## src/rtl/mmio_csr_bridge.sv

```systemverilog
// Purpose: host MMIO responder that decodes CSR writes into strobes and answers reads from header/UUID/app CSRs.
// Latency: write strobe one cycle after the request; read response valid two cycles after the request when uncongested.
// Backpressure: mmio_rsp_ready stalls the response FIFO head; reads that would overflow S1 plus the FIFO are dropped and counted.
module mmio_csr_bridge #(
    parameter int          NUM_APP_CSRS   = 8,
    parameter logic [15:0] APP_CSR_BASE   = 16'h0020,
    parameter int          RSP_FIFO_DEPTH = 4,
    parameter logic [63:0] DFH_VALUE      = 64'h1000_0000_0000_1000
) (
    input  logic                       clk,
    input  logic                       reset,
    input  logic                       mmio_req_valid,
    input  logic                       mmio_req_write,
    input  logic [15:0]                mmio_req_addr,
    input  logic                       mmio_req_len,
    input  logic [8:0]                 mmio_req_tid,
    input  logic [63:0]                mmio_req_data,
    output logic                       mmio_rsp_valid,
    input  logic                       mmio_rsp_ready,
    output logic [8:0]                 mmio_rsp_tid,
    output logic [63:0]                mmio_rsp_data,
    output logic [NUM_APP_CSRS-1:0]    csr_wr_en,
    output logic [63:0]                csr_wr_data,
    input  logic [64*NUM_APP_CSRS-1:0] csr_rd_data,
    input  logic [127:0]               afu_id,
    output logic [7:0]                 drop_count
);

    localparam int IW = (NUM_APP_CSRS > 1) ? $clog2(NUM_APP_CSRS) : 1;
    localparam int PW = (RSP_FIFO_DEPTH > 1) ? $clog2(RSP_FIFO_DEPTH) : 1;
    localparam int CW = PW + 1;

    typedef enum logic [2:0] {
        SEL_ZERO,
        SEL_DFH,
        SEL_ID_LO,
        SEL_ID_HI,
        SEL_APP
    } sel_t;

    typedef struct packed {
        logic [8:0]  tid;
        logic [63:0] data;
    } rsp_t;

    // Request decode (shared by reads and writes; writes require addr[0]=0 so the QWORD address equals the raw one)
    logic [15:0]             w_qaddr;
    logic [15:0]             w_app_off;
    logic                    w_app_hit;
    logic [IW-1:0]           w_app_idx;
    sel_t                    w_rd_sel;
    logic                    w_wr_strobe;
    logic                    w_wr_drop;
    logic                    w_rd_req;
    logic                    w_rd_accept;
    logic                    w_rd_drop;
    logic [CW-1:0]           w_occ;
    logic [NUM_APP_CSRS-1:0] w_wr_onehot;

    // Read pipeline and FIFO state
    logic                    r_s1_vld;
    logic [8:0]              r_s1_tid;
    sel_t                    r_s1_sel;
    logic [IW-1:0]           r_s1_idx;
    logic [63:0]             w_s2_data;
    rsp_t                    r_mem [RSP_FIFO_DEPTH];
    logic [PW-1:0]           r_wr_ptr;
    logic [PW-1:0]           r_rd_ptr;
    logic [CW-1:0]           r_count;
    logic                    w_push;
    logic                    w_pop;
    logic                    w_rsp_vld;
    rsp_t                    w_head;

    logic [NUM_APP_CSRS-1:0] r_wr_en;
    logic [63:0]             r_wr_data;
    logic [7:0]              r_drop;

    assign w_qaddr   = {mmio_req_addr[15:1], 1'b0};
    assign w_app_off = w_qaddr - APP_CSR_BASE;
    assign w_app_hit = (w_qaddr >= APP_CSR_BASE) && (w_app_off[0] == 1'b0) &&
                       (32'(w_app_off[15:1]) < 32'(NUM_APP_CSRS));
    assign w_app_idx = w_app_off[IW:1];

    assign w_wr_strobe = mmio_req_valid && mmio_req_write && mmio_req_len &&
                         !mmio_req_addr[0] && w_app_hit;
    assign w_wr_drop   = mmio_req_valid && mmio_req_write &&
                         (!mmio_req_len || mmio_req_addr[0]);

    // S1 plus FIFO occupancy bounds admission so an accepted read always has a FIFO slot
    assign w_occ       = r_count + CW'(r_s1_vld);
    assign w_rd_req    = mmio_req_valid && !mmio_req_write;
    assign w_rd_accept = w_rd_req && (w_occ < CW'(RSP_FIFO_DEPTH));
    assign w_rd_drop   = w_rd_req && !w_rd_accept;

    // Classify the read address into a data source
    always_comb begin
        w_rd_sel = SEL_ZERO;
        if (w_qaddr == 16'h0000)      w_rd_sel = SEL_DFH;
        else if (w_qaddr == 16'h0002) w_rd_sel = SEL_ID_LO;
        else if (w_qaddr == 16'h0004) w_rd_sel = SEL_ID_HI;
        else if (w_app_hit)           w_rd_sel = SEL_APP;
    end

    // One-hot write strobe for the addressed application CSR
    always_comb begin
        w_wr_onehot = '0;
        for (int i = 0; i < NUM_APP_CSRS; i++) begin
            w_wr_onehot[i] = w_wr_strobe && (w_app_idx == IW'(i));
        end
    end

    // Register the write strobe and its data; data holds between strobes
    always_ff @(posedge clk or posedge reset) begin
        if (reset) begin
            r_wr_en   <= '0;
            r_wr_data <= '0;
        end else begin
            r_wr_en <= w_wr_onehot;
            if (w_wr_strobe) r_wr_data <= mmio_req_data;
        end
    end

    // S1: capture tid and decoded source of an admitted read
    always_ff @(posedge clk or posedge reset) begin
        if (reset) begin
            r_s1_vld <= 1'b0;
            r_s1_tid <= '0;
            r_s1_sel <= SEL_ZERO;
            r_s1_idx <= '0;
        end else begin
            r_s1_vld <= w_rd_accept;
            if (w_rd_accept) begin
                r_s1_tid <= mmio_req_tid;
                r_s1_sel <= w_rd_sel;
                r_s1_idx <= w_app_idx;
            end
        end
    end

    // S2: pick read data while the read sits in S1
    always_comb begin
        w_s2_data = '0;
        case (r_s1_sel)
            SEL_DFH:   w_s2_data = DFH_VALUE;
            SEL_ID_LO: w_s2_data = afu_id[63:0];
            SEL_ID_HI: w_s2_data = afu_id[127:64];
            SEL_APP: begin
                for (int i = 0; i < NUM_APP_CSRS; i++) begin
                    if (r_s1_idx == IW'(i)) w_s2_data = csr_rd_data[64*i +: 64];
                end
            end
            default:   w_s2_data = '0;
        endcase
    end

    assign w_push    = r_s1_vld;
    assign w_rsp_vld = (r_count != '0);
    assign w_pop     = w_rsp_vld && mmio_rsp_ready;
    assign w_head    = r_mem[r_rd_ptr];

    // FIFO storage needs no reset: the head is only visible while count is non-zero
    always_ff @(posedge clk) begin
        if (w_push) r_mem[r_wr_ptr] <= '{tid: r_s1_tid, data: w_s2_data};
    end

    // FIFO pointers wrap naturally at the power-of-two depth
    always_ff @(posedge clk or posedge reset) begin
        if (reset) begin
            r_wr_ptr <= '0;
            r_rd_ptr <= '0;
            r_count  <= '0;
        end else begin
            if (w_push) r_wr_ptr <= r_wr_ptr + PW'(1);
            if (w_pop)  r_rd_ptr <= r_rd_ptr + PW'(1);
            if (w_push && !w_pop)      r_count <= r_count + CW'(1);
            else if (w_pop && !w_push) r_count <= r_count - CW'(1);
        end
    end

    // Saturating count of dropped writes and refused reads
    always_ff @(posedge clk or posedge reset) begin
        if (reset) begin
            r_drop <= '0;
        end else if ((w_wr_drop || w_rd_drop) && (r_drop != 8'hFF)) begin
            r_drop <= r_drop + 8'd1;
        end
    end

    assign mmio_rsp_valid = w_rsp_vld;
    assign mmio_rsp_tid   = w_rsp_vld ? w_head.tid  : '0;
    assign mmio_rsp_data  = w_rsp_vld ? w_head.data : '0;
    assign csr_wr_en      = r_wr_en;
    assign csr_wr_data    = r_wr_data;
    assign drop_count     = r_drop;

endmodule

```

## config.mk

```make
export PLATFORM = ihp-sg13g2
export DESIGN_NAME = mmio_csr_bridge
export DESIGN_NICKNAME = d
export VERILOG_FILES = /design/src/rtl/mmio_csr_bridge.sv
export SDC_FILE = /design/constraint.sdc
export NUM_CORES = 1
export LEC_CHECK = 0
export ABC_AREA = 0
export ABC_CLOCK_PERIOD_IN_PS = 5860
export BUFFER_PORTS_ARGS = -buffer_cell sg13g2_buf_2
export CAP_MARGIN = 20
export CORE_MARGIN = 24
export CORE_UTILIZATION = 57
export CTS_CLUSTER_DIAMETER = 40
export DETAILED_ROUTE_END_ITERATION = 10
export PLACE_DENSITY = 0.95
export SLEW_MARGIN = 15
export SYNTH_ARGS = -nofsm -noshare
export SYNTH_HDL_FRONTEND = slang
export SYNTH_SLANG_ARGS = --single-unit
```

## constraint.sdc

```tcl
create_clock -name clk -period 5.86 [get_ports clk]
set_clock_uncertainty 0.15 [all_clocks]
set_input_delay 0.293 -clock clk [delete_from_list [all_inputs] [get_ports clk]]
set_output_delay 0.293 -clock clk [all_outputs]
set_load 0.03 [all_outputs]
```

## ihp-sg13g2_excerpts/config.mk

```make
# Some lines of ihp-sg13g2/config.mk
# A value set with ?= is a default, which the design's own settings replace.
export DONT_USE_CELLS += \
sg13g2_lgcp_1 \
sg13g2_sighold \
sg13g2_slgcp_1 \
sg13g2_dfrbp_2
export IO_PLACER_V ?= Metal2
export IO_PLACER_H ?= Metal3
export MIN_ROUTING_LAYER    ?= Metal2
export MAX_ROUTING_LAYER    ?= Metal5
```

## ihp-sg13g2_excerpts/tech.lef

```lef
# Some lines of ihp-sg13g2/lef/sg13g2_tech.lef
LAYER Metal2
  TYPE ROUTING ;
  DIRECTION VERTICAL ;
  PITCH 0.48 ;
  WIDTH 0.20 ;
END Metal2
LAYER Metal3
  TYPE ROUTING ;
  DIRECTION HORIZONTAL ;
  PITCH 0.42 ;
  WIDTH 0.20 ;
END Metal3
LAYER Metal4
  TYPE ROUTING ;
  DIRECTION VERTICAL ;
  PITCH 0.48 ;
  WIDTH 0.20 ;
END Metal4
LAYER Metal5
  TYPE ROUTING ;
  DIRECTION HORIZONTAL ;
  PITCH 0.42 ;
  WIDTH 0.20 ;
END Metal5
# Some lines of ihp-sg13g2/lef/sg13g2_stdcell.lef
SITE CoreSite
  CLASS CORE ;
  SIZE 0.48 BY 3.78 ;
END CoreSite
```

## ihp-sg13g2_excerpts/setRC.tcl

```tcl
# Some lines of ihp-sg13g2/setRC.tcl
# kohm/um and pF/um, for estimates until the routed wires are extracted.
set_layer_rc -layer Metal2 -resistance 2.53519E-03 -capacitance 1.69121E-04
set_layer_rc -layer Metal3 -resistance 1.54329E-03 -capacitance 1.82832E-04
set_layer_rc -layer Metal4 -resistance 6.31424E-04 -capacitance 1.66454E-04
set_layer_rc -layer Metal5 -resistance 6.84051E-04 -capacitance 8.57431E-05
set_wire_rc -signal -resistance 2.07259E-03 -capacitance 1.73072E-04
set_wire_rc -clock -resistance 2.48603E-03 -capacitance 1.44812E-04
```

## ihp-sg13g2_excerpts/cells.lib

```liberty
/* Excerpt of the cell library that the flow read, with its values unchanged. It holds, for a
   selection of cell families, the type with the most instances after synthesis. It also covers part
   of the worst setup path after synthesis. Delay tables are given for some arcs of that path, cut
   to the rows and columns near its slews and loads. Of an arc's conditions, only those that set its
   delay on the path are kept. Other cells, attributes and tables are omitted. */
/* ihp-sg13g2/lib/sg13g2_stdcell_typ_1p20V_25C.lib */
library (sg13g2_stdcell_typ_1p20V_25C) {
  delay_model : table_lookup;
  capacitive_load_unit (1,pf);
  leakage_power_unit : "1pW";
  time_unit : "1ns";
  voltage_unit : "1V";
  nom_temperature : 25;
  nom_voltage : 1.2;
  operating_conditions (sg13g2_stdcell_typ_1p20V_25C) {
    process : 1;
    temperature : 25;
    voltage : 1.2;
  }
  lu_table_template (TIMING_DELAY_7x7ds1) {
    variable_1 : input_net_transition;
    variable_2 : total_output_net_capacitance;
  }
  cell (sg13g2_a22oi_1) {
    area : 10.8486;
    cell_leakage_power : 138.865;
    pin (Y) {
      direction : "output";
      function : "!((A1*A2)+(B1*B2))";
    }
    pin (A1) {
      direction : "input";
      capacitance : 0.00310361;
      rise_capacitance : 0.00308057;
      fall_capacitance : 0.00312665;
    }
    pin (A2) {
      direction : "input";
      capacitance : 0.00309569;
      rise_capacitance : 0.00314706;
      fall_capacitance : 0.00304433;
    }
    pin (B1) {
      direction : "input";
      capacitance : 0.00303787;
      rise_capacitance : 0.00317505;
      fall_capacitance : 0.0029007;
    }
    pin (B2) {
      direction : "input";
      capacitance : 0.00301539;
      rise_capacitance : 0.00307879;
      fall_capacitance : 0.002952;
    }
  }
  cell (sg13g2_and2_1) {
    area : 9.072;
    pin (X) {
      direction : "output";
      function : "(A*B)";
      timing () {
        related_pin : "B";
        timing_sense : positive_unate;
        timing_type : combinational;
        cell_fall (TIMING_DELAY_7x7ds1) {
          index_1 ("0.0186, 0.0966");
          index_2 ("0.0234, 0.039, 0.0648");
          values ( \
            "0.117965, 0.153018, 0.210706", \
            "0.155017, 0.190214, 0.247848" \
          );
        }
      }
    }
    pin (A) {
      direction : "input";
      capacitance : 0.00254256;
      rise_capacitance : 0.00254437;
      fall_capacitance : 0.00254074;
    }
    pin (B) {
      direction : "input";
      capacitance : 0.00253612;
      rise_capacitance : 0.0025895;
      fall_capacitance : 0.00248274;
    }
  }
  cell (sg13g2_buf_1) {
    area : 7.2576;
    pin (X) {
      direction : "output";
      function : "A";
      timing () {
        related_pin : "A";
        timing_sense : positive_unate;
        timing_type : combinational;
        cell_rise (TIMING_DELAY_7x7ds1) {
          index_1 ("0.0186, 0.0966, 0.174");
          index_2 ("0.001, 0.0234, 0.039, 0.0648, 0.108");
          values ( \
            "0.0497009, 0.115315, 0.158891, 0.230819, 0.350969", \
            "0.0829743, 0.149228, 0.192875, 0.26469, 0.385024", \
            "0.103788, 0.170779, 0.214343, 0.286279, 0.406452" \
          );
        }
      }
    }
    pin (A) {
      direction : "input";
      capacitance : 0.00226339;
      rise_capacitance : 0.00229273;
      fall_capacitance : 0.00223405;
    }
  }
  cell (sg13g2_dfrbpq_1) {
    area : 48.9888;
    cell_leakage_power : 510.516;
    pin (Q) {
      direction : "output";
      function : "IQ";
      timing () {
        related_pin : "CLK";
        timing_sense : non_unate;
        timing_type : rising_edge;
        cell_rise (TIMING_DELAY_7x7ds1) {
          index_1 ("0.0186, 0.0966");
          index_2 ("0.001, 0.0234");
          values ( \
            "0.156312, 0.221556", \
            "0.193883, 0.259702" \
          );
        }
      }
    }
    pin (CLK) {
      direction : "input";
      capacitance : 0.00276968;
      rise_capacitance : 0.00296935;
      fall_capacitance : 0.00253673;
    }
    pin (D) {
      direction : "input";
      capacitance : 0.00141962;
      rise_capacitance : 0.00140953;
      fall_capacitance : 0.00142972;
    }
    pin (RESET_B) {
      direction : "input";
      capacitance : 0.00508666;
      rise_capacitance : 0.00509659;
      fall_capacitance : 0.00507838;
    }
    ff (IQ,IQN) {
      clear : "RESET_B'";
      clocked_on : "CLK";
      next_state : "D";
    }
  }
  cell (sg13g2_mux2_1) {
    area : 18.144;
    cell_leakage_power : 246.339;
    pin (X) {
      direction : "output";
      function : "(!S*A0)+(S*A1)";
    }
    pin (A0) {
      direction : "input";
      capacitance : 0.00278055;
      rise_capacitance : 0.00282301;
      fall_capacitance : 0.00273808;
    }
    pin (A1) {
      direction : "input";
      capacitance : 0.00288461;
      rise_capacitance : 0.0029269;
      fall_capacitance : 0.00284232;
    }
    pin (S) {
      direction : "input";
      capacitance : 0.00505031;
      rise_capacitance : 0.00509659;
      fall_capacitance : 0.00500403;
    }
  }
  cell (sg13g2_mux4_1) {
    area : 38.1024;
    pin (X) {
      direction : "output";
      function : "(A0*(!S0*!S1))+(A1*(S0*!S1))+(A2*(!S0*S1))+(A3*(S0*S1))";
      timing () {
        related_pin : "S0";
        timing_sense : negative_unate;
        timing_type : combinational;
        when : "(A2 * !A3 * S1)";
        cell_fall (TIMING_DELAY_7x7ds1) {
          index_1 ("0.3294, 0.6408, 1.263");
          index_2 ("0.001, 0.0234");
          values ( \
            "0.296848, 0.377372", \
            "0.352369, 0.433161", \
            "0.432988, 0.514317" \
          );
        }
      }
    }
    pin (A0) {
      direction : "input";
      capacitance : 0.0027824;
      rise_capacitance : 0.00282588;
      fall_capacitance : 0.00273892;
    }
    pin (A1) {
      direction : "input";
      capacitance : 0.00275974;
      rise_capacitance : 0.00280055;
      fall_capacitance : 0.00271894;
    }
    pin (A2) {
      direction : "input";
      capacitance : 0.00278105;
      rise_capacitance : 0.0028228;
      fall_capacitance : 0.0027393;
    }
    pin (A3) {
      direction : "input";
      capacitance : 0.00284281;
      rise_capacitance : 0.00288339;
      fall_capacitance : 0.00280222;
    }
    pin (S0) {
      direction : "input";
      capacitance : 0.00824878;
      rise_capacitance : 0.00983066;
      fall_capacitance : 0.0066669;
    }
    pin (S1) {
      direction : "input";
      capacitance : 0.00501805;
      rise_capacitance : 0.0050733;
      fall_capacitance : 0.0049628;
    }
  }
  cell (sg13g2_nand2_1) {
    area : 7.2576;
    cell_leakage_power : 81.2456;
    pin (Y) {
      direction : "output";
      function : "!(A*B)";
    }
    pin (A) {
      direction : "input";
      capacitance : 0.00288593;
      rise_capacitance : 0.00292764;
      fall_capacitance : 0.00284422;
    }
    pin (B) {
      direction : "input";
      capacitance : 0.00297812;
      rise_capacitance : 0.00309603;
      fall_capacitance : 0.0028602;
    }
  }
  cell (sg13g2_o21ai_1) {
    area : 9.072;
    cell_leakage_power : 126.64;
    pin (Y) {
      direction : "output";
      function : "!((A1+A2)*B1)";
    }
    pin (A1) {
      direction : "input";
      capacitance : 0.00337155;
      rise_capacitance : 0.00346418;
      fall_capacitance : 0.00327892;
    }
    pin (A2) {
      direction : "input";
      capacitance : 0.0033406;
      rise_capacitance : 0.00352754;
      fall_capacitance : 0.00315366;
    }
    pin (B1) {
      direction : "input";
      capacitance : 0.00320963;
      rise_capacitance : 0.00329962;
      fall_capacitance : 0.00311964;
    }
  }
}
```

-- Yosys cells after proc, flatten, opt, wreduce, memory -nomap -nowiden
Memory sizes are Yosys's and may differ from the RTL's.
Index checks and enable logic that the tools add are counted.
- memories: 1
- input port bits: 735
- bits in registers: 103
- bits in writable memories: 292
- output and inout port bits: 154
- logic and storage cells: 97
- equality and inequality tests: 21
- order comparisons: 3
- $add $sub $neg: 7
- reduce and logical (&&, ||, !) cells: 35
- bitwise gates (word level): 1
- muxes and demuxes: 19
- memory list (memory ; depth ; width ; read ports ; clocked after memory_dff ; write ports ; line ; text):
    r_mem ; 4 ; 73 ; 1 ; 0 ; 1 ; 66 ; rsp_t r_mem [RSP_FIFO_DEPTH];
- operators with widths (kind ; count):
    $mux W64 ; 9
    $pmux W64 S4 ; 1
    $eq A3 B3 Y1 const B ; 9
    $logic_and A1 B1 Y1 ; 22
    $eq A3 B2 Y1 const B ; 6
    $mux W3 ; 6
    $ge A16 B6 Y1 const B ; 1
    $logic_not A16 Y1 ; 1
    $sub A16 B6 Y16 const B ; 1
    $eq A15 B1 Y1 const B ; 1
    $eq A15 B2 Y1 const B ; 1
    $lt A15 B4 Y1 const B ; 1
    $eq A3 B1 Y1 const B ; 3
    $mux W9 ; 1
    $add A8 B1 Y8 const B ; 1
    $ne A8 B8 Y1 const B ; 1
    $logic_not A1 Y1 ; 6
    $logic_not A3 Y1 ; 2
    $add A2 B1 Y2 const B ; 2
    $add A3 B1 Y3 ; 1
    $add A3 B1 Y3 const B ; 1
    $lt A3 B3 Y1 const B ; 1
    $reduce_bool A3 Y1 ; 1
    $sub A3 B1 Y3 const B ; 1
    other kinds (4) ; 6

-- Logic depth before layout (Yosys ltp)
- depth in word-level cells: 10
- depth in mapped cells: 10

-- Least setup slack after synthesis
OpenSTA, ideal clock, no wires.
- kind: flip-flop to output port
- start point: reg r_rd_ptr[0]
- end point: out mmio_rsp_data[0]
- cell stages (with the launch flop): 5
- arrival time: 1.021 ns
- slack: 4.396 ns
- cell sequence: dfrbpq_1 buf_1 buf_1 mux4_1 and2_1
- longest elaborated chain between the ends: 2
- ends and longest elaborated chain (element ; line ; text):
    start: declaration ; 68 ; logic [PW-1:0] r_rd_ptr;
    start signal: assignment ; 175 ; if (w_pop) r_rd_ptr <= r_rd_ptr + PW'(1);
    $mem_v2 Z4 W73 ; - ;
    $mux W64 ; 192 ; assign mmio_rsp_data = w_rsp_vld ? w_head.data : '0;
    end: declaration ; 21 ; output logic [63:0] mmio_rsp_data,
No other way between the ends.

-- Final worst setup path
- start point: reg r_rd_ptr[0]
- end point: out mmio_rsp_data[8]
Same word-level chain as after synthesis.

-- Cells and area after synthesis, for the excerpt's cell types
- instances and area (library cell ; count ; area (um^2)):
    dfrbpq_1 ; 395 ; 19350.6
    a22oi_1 ; 338 ; 3666.8
    mux2_1 ; 264 ; 4790.0
    o21ai_1 ; 256 ; 2322.4
    nand2_1 ; 193 ; 1400.7
    mux4_1 ; 100 ; 3810.2
    and2_1 ; 82 ; 743.9
    buf_1 ; 62 ; 450.0
    types not in the excerpt (32) ; 462 ; 6121.8
    total ; 2152 ; 42656.5

-- Worst setup path after synthesis, arc by arc
OpenSTA, ideal clock, no wires.
- kind: flip-flop to output port
- launch clock arrival: 0.0000 ns
- arcs (library cell ; timing arc ; edges ; slew at the input (ns) ; load (pF) ; arc delay (ns) ; output arrival (ns)):
    dfrbpq_1 ; CLK->Q ; rise->rise ; 0.0000 ; 0.0023 ; 0.1511 ; 0.1511
    buf_1 ; A->X ; rise->rise ; 0.0221 ; 0.0084 ; 0.0730 ; 0.2241
    buf_1 ; A->X ; rise->rise ; 0.0445 ; 0.0983 ; 0.3353 ; 0.5594
    mux4_1 ; S0->X ; rise->fall ; 0.4060 ; 0.0025 ; 0.3158 ; 0.8752
    and2_1 ; B->X ; fall->fall ; 0.0450 ; 0.0300 ; 0.1454 ; 1.0206
- arrival time: 1.0206 ns
- required time: 5.4170 ns
- slack: 4.3964 ns

==> results.cfg <==
[synthesis]
syn_area_mm2 = 0.0427
ys_types = 40
synthFlopType = dfrbpq_1
synth_common_cells = dfrbpq_1, a22oi_1, mux2_1
yosysMostFrequentCell = dfrbpq_1
ys_seq_elements = 395
yosysWarnings = 1
syn_inst = 2152
synth_top_cell_area_share = 0.454
post-synth-top-area-cell = dfrbpq_1
synth_area_leaders = dfrbpq_1, mux2_1, mux4_1
syn_avg_cell_area_um2 = 19.8
ys_seq_area_frac = 0.454

[timing]
report.final.slew_viol_count = 0
fin_setup_tns_ps = 0
relSlewSlack = 0.677
rsz0062_at_grt = false
fmax_mhz = 321
setup_viol = 0
fin_hold_ws_ps = 61.5
period_share = 0.532
fin_crit_ps = 3120
drv_fanout = 1
finalHoldViolCount = 0
worst_pin_slew_ps = 809

[setup_path]
path_buf_inv = 5
crit_fanout = 8
crit_required_ps = 5420
crit_arrival_ps = 2680
worstSetupEndpointType = output pin
slowest_delay_ps = 400
path_class = reg -> out
cp_common_cell = buf_1
start_kind = flop
cp_slowest_cell = buf_1
path_cells = buf_1, buf_1, buf_1, buf_1, mux4_1, and2_1, buf_2
crit_family = buffers and inverters

[final_layout]
nets = 4259
syn_to_final_growth_pct = 35.6
drive_above_1_share = 0.303
diodes = 0

[power_and_ir_drop]
p_leak_nw = 1570
ir_worst_vdd_mv = 4.27
power_density_mw_per_mm2 = 193

[route]
wl_per_cell_um = 52.1
postRouteAntennaNets = 0
wl_mm = 187
vias_per_cell = 7.87
drc_errors = 0
vias = 28200
dr.pass1.iters = 8
drt_iter0_markers = 4294

[clock_network]
clock-root-buffer = buf_8
clockBufferDepth = 3
cts_tree = done
cts_buffers = 87
path_clk_slew_ps = 30
cts.sinks = 395
cts-resized-gates = 0
insertion_delay_ps = 420
ctsHtreeMaxLevel = 4

[outcome]
outcome = complete, but fails checks
violations = max-fanout violations

[global_route]
grt.overflow.total = 0
antenna_found_initial = 0
grt_pass1_wl_mm = 251
grt_usage = 0.226
grt_max_degree = 17
first_global_vias = 26100

[floorplanning]
die_y_um = 322
std_cell_rows = 71
tap_cells = 0
start_util = 0.581
io_pins = 889
core-area_mm2 = 0.0734
dieArea_mm2 = 0.103
chipWidth_um = 322

[placed_design]
gp_congestion = 0.796
portBuffers = 888
dp_hpwl_mm = 130

[job]
cap_violations = 0

[hold_path]
hp-class = in -> async
==> registers in the layout, summed over array words and instances (netlist names), 3 cells and up <==
name,flops
r_mem,292
csr_wr_data,64
r_s1_tid,9
csr_wr_en,8
drop_count,8
r_count,3
r_s1_idx,3
r_s1_sel,3
==> worst paths after layout <==
kind                              start                to  slack [ps]  cells past startpoint
max                         r_rd_ptr[0]  mmio_rsp_data[8]        2740                      7
min                               reset     drop_count[2]          60                      2
max reg2reg                 r_s1_idx[0]      r_mem[3][25]        3270                      9
min reg2reg                r_mem[1][60]      r_mem[1][60]         140                      2
max in group asynchronous         reset   csr_wr_data[18]        4120                      6
min in group clk             afu_id[91]      r_mem[0][27]         100                      4
==> cell usage in the layout, fill, tap and decap left out, types with 10 or more instances in the layout <==
master / instances
mux2_1: 264
and2_1: 82
a21oi_1: 19
nand2_1: 193
buf_16: 102
dfrbpq_1: 395
tiehi: 292
o21ai_1: 256
buf_1: 282
nor2_1: 31
inv_2: 13
dlygate4sd3_1: 78
a21oi_2: 21
buf_8: 16
a21o_1: 20
inv_1: 33
nor2b_1: 13
a221oi_1: 50
mux4_1: 100
buf_2: 888
nand2_2: 10
a22oi_1: 338
nor2_2: 15
==> per-stage QoR <==
step	instances	instance area, µm²	utilization	setup WS (ps)	total power [mW]
after detailed placement	3357	51400	0.700	3230	7.00
after CTS	3583	57900	0.788	2730	10.9
final	3583	57900	0.788	2740	11.2
after global placement	3357	51400	0.700	3260	6.92
after floorplan	2443	44800	-	3440	6.35
after global routing	3583	57900	0.788	2620	11.4
==> cell type report <==
cell class              instances  area [µm²]
inverters                      23         136
tie cells                     292        2120
repair buffers               1248       11400
clock inverters                30         214
multi-input cells            1477       19700
flip-flops and latches        395       19400
clock buffers                 118        5000
fillers                      2372       15600
==> cells by family after synthesis <==
kind of cell,synth area share
other,0.000170
DFF,0.454
muxes,0.202
AOI/OAI and AO/OA,0.175
xor gates and xnor gates,0.00408
buffers and inverters,0.0856
and+or+nand+nor,0.0799
==> repair_timing <==
| item | 4_1_cts | 5_1_grt |
|---|---|---|
| hold buffers | 78 | 0 |
| endpoints found under the hold margin | 86 | 0 |
| setup buffers | 0 | 0 |
==> metal layers <==
metal | vias to the layer above | track usage | routed length (µm)
Metal2 | 13300 | 0.527 | 76700
Metal1 | 11000 | - | -
Metal5 | - | 0.00455 | 2310
Metal4 | 320 | 0.0969 | 36700
Metal3 | 3530 | 0.306 | 71000
==> power by group <==
part	internal, mW	switching [mW]	total, mW
registers	4.10	0.177	4.27
logic	1.38	1.58	2.96
clock network	2.75	1.20	3.95
Power figures use the tool's default switching activity.
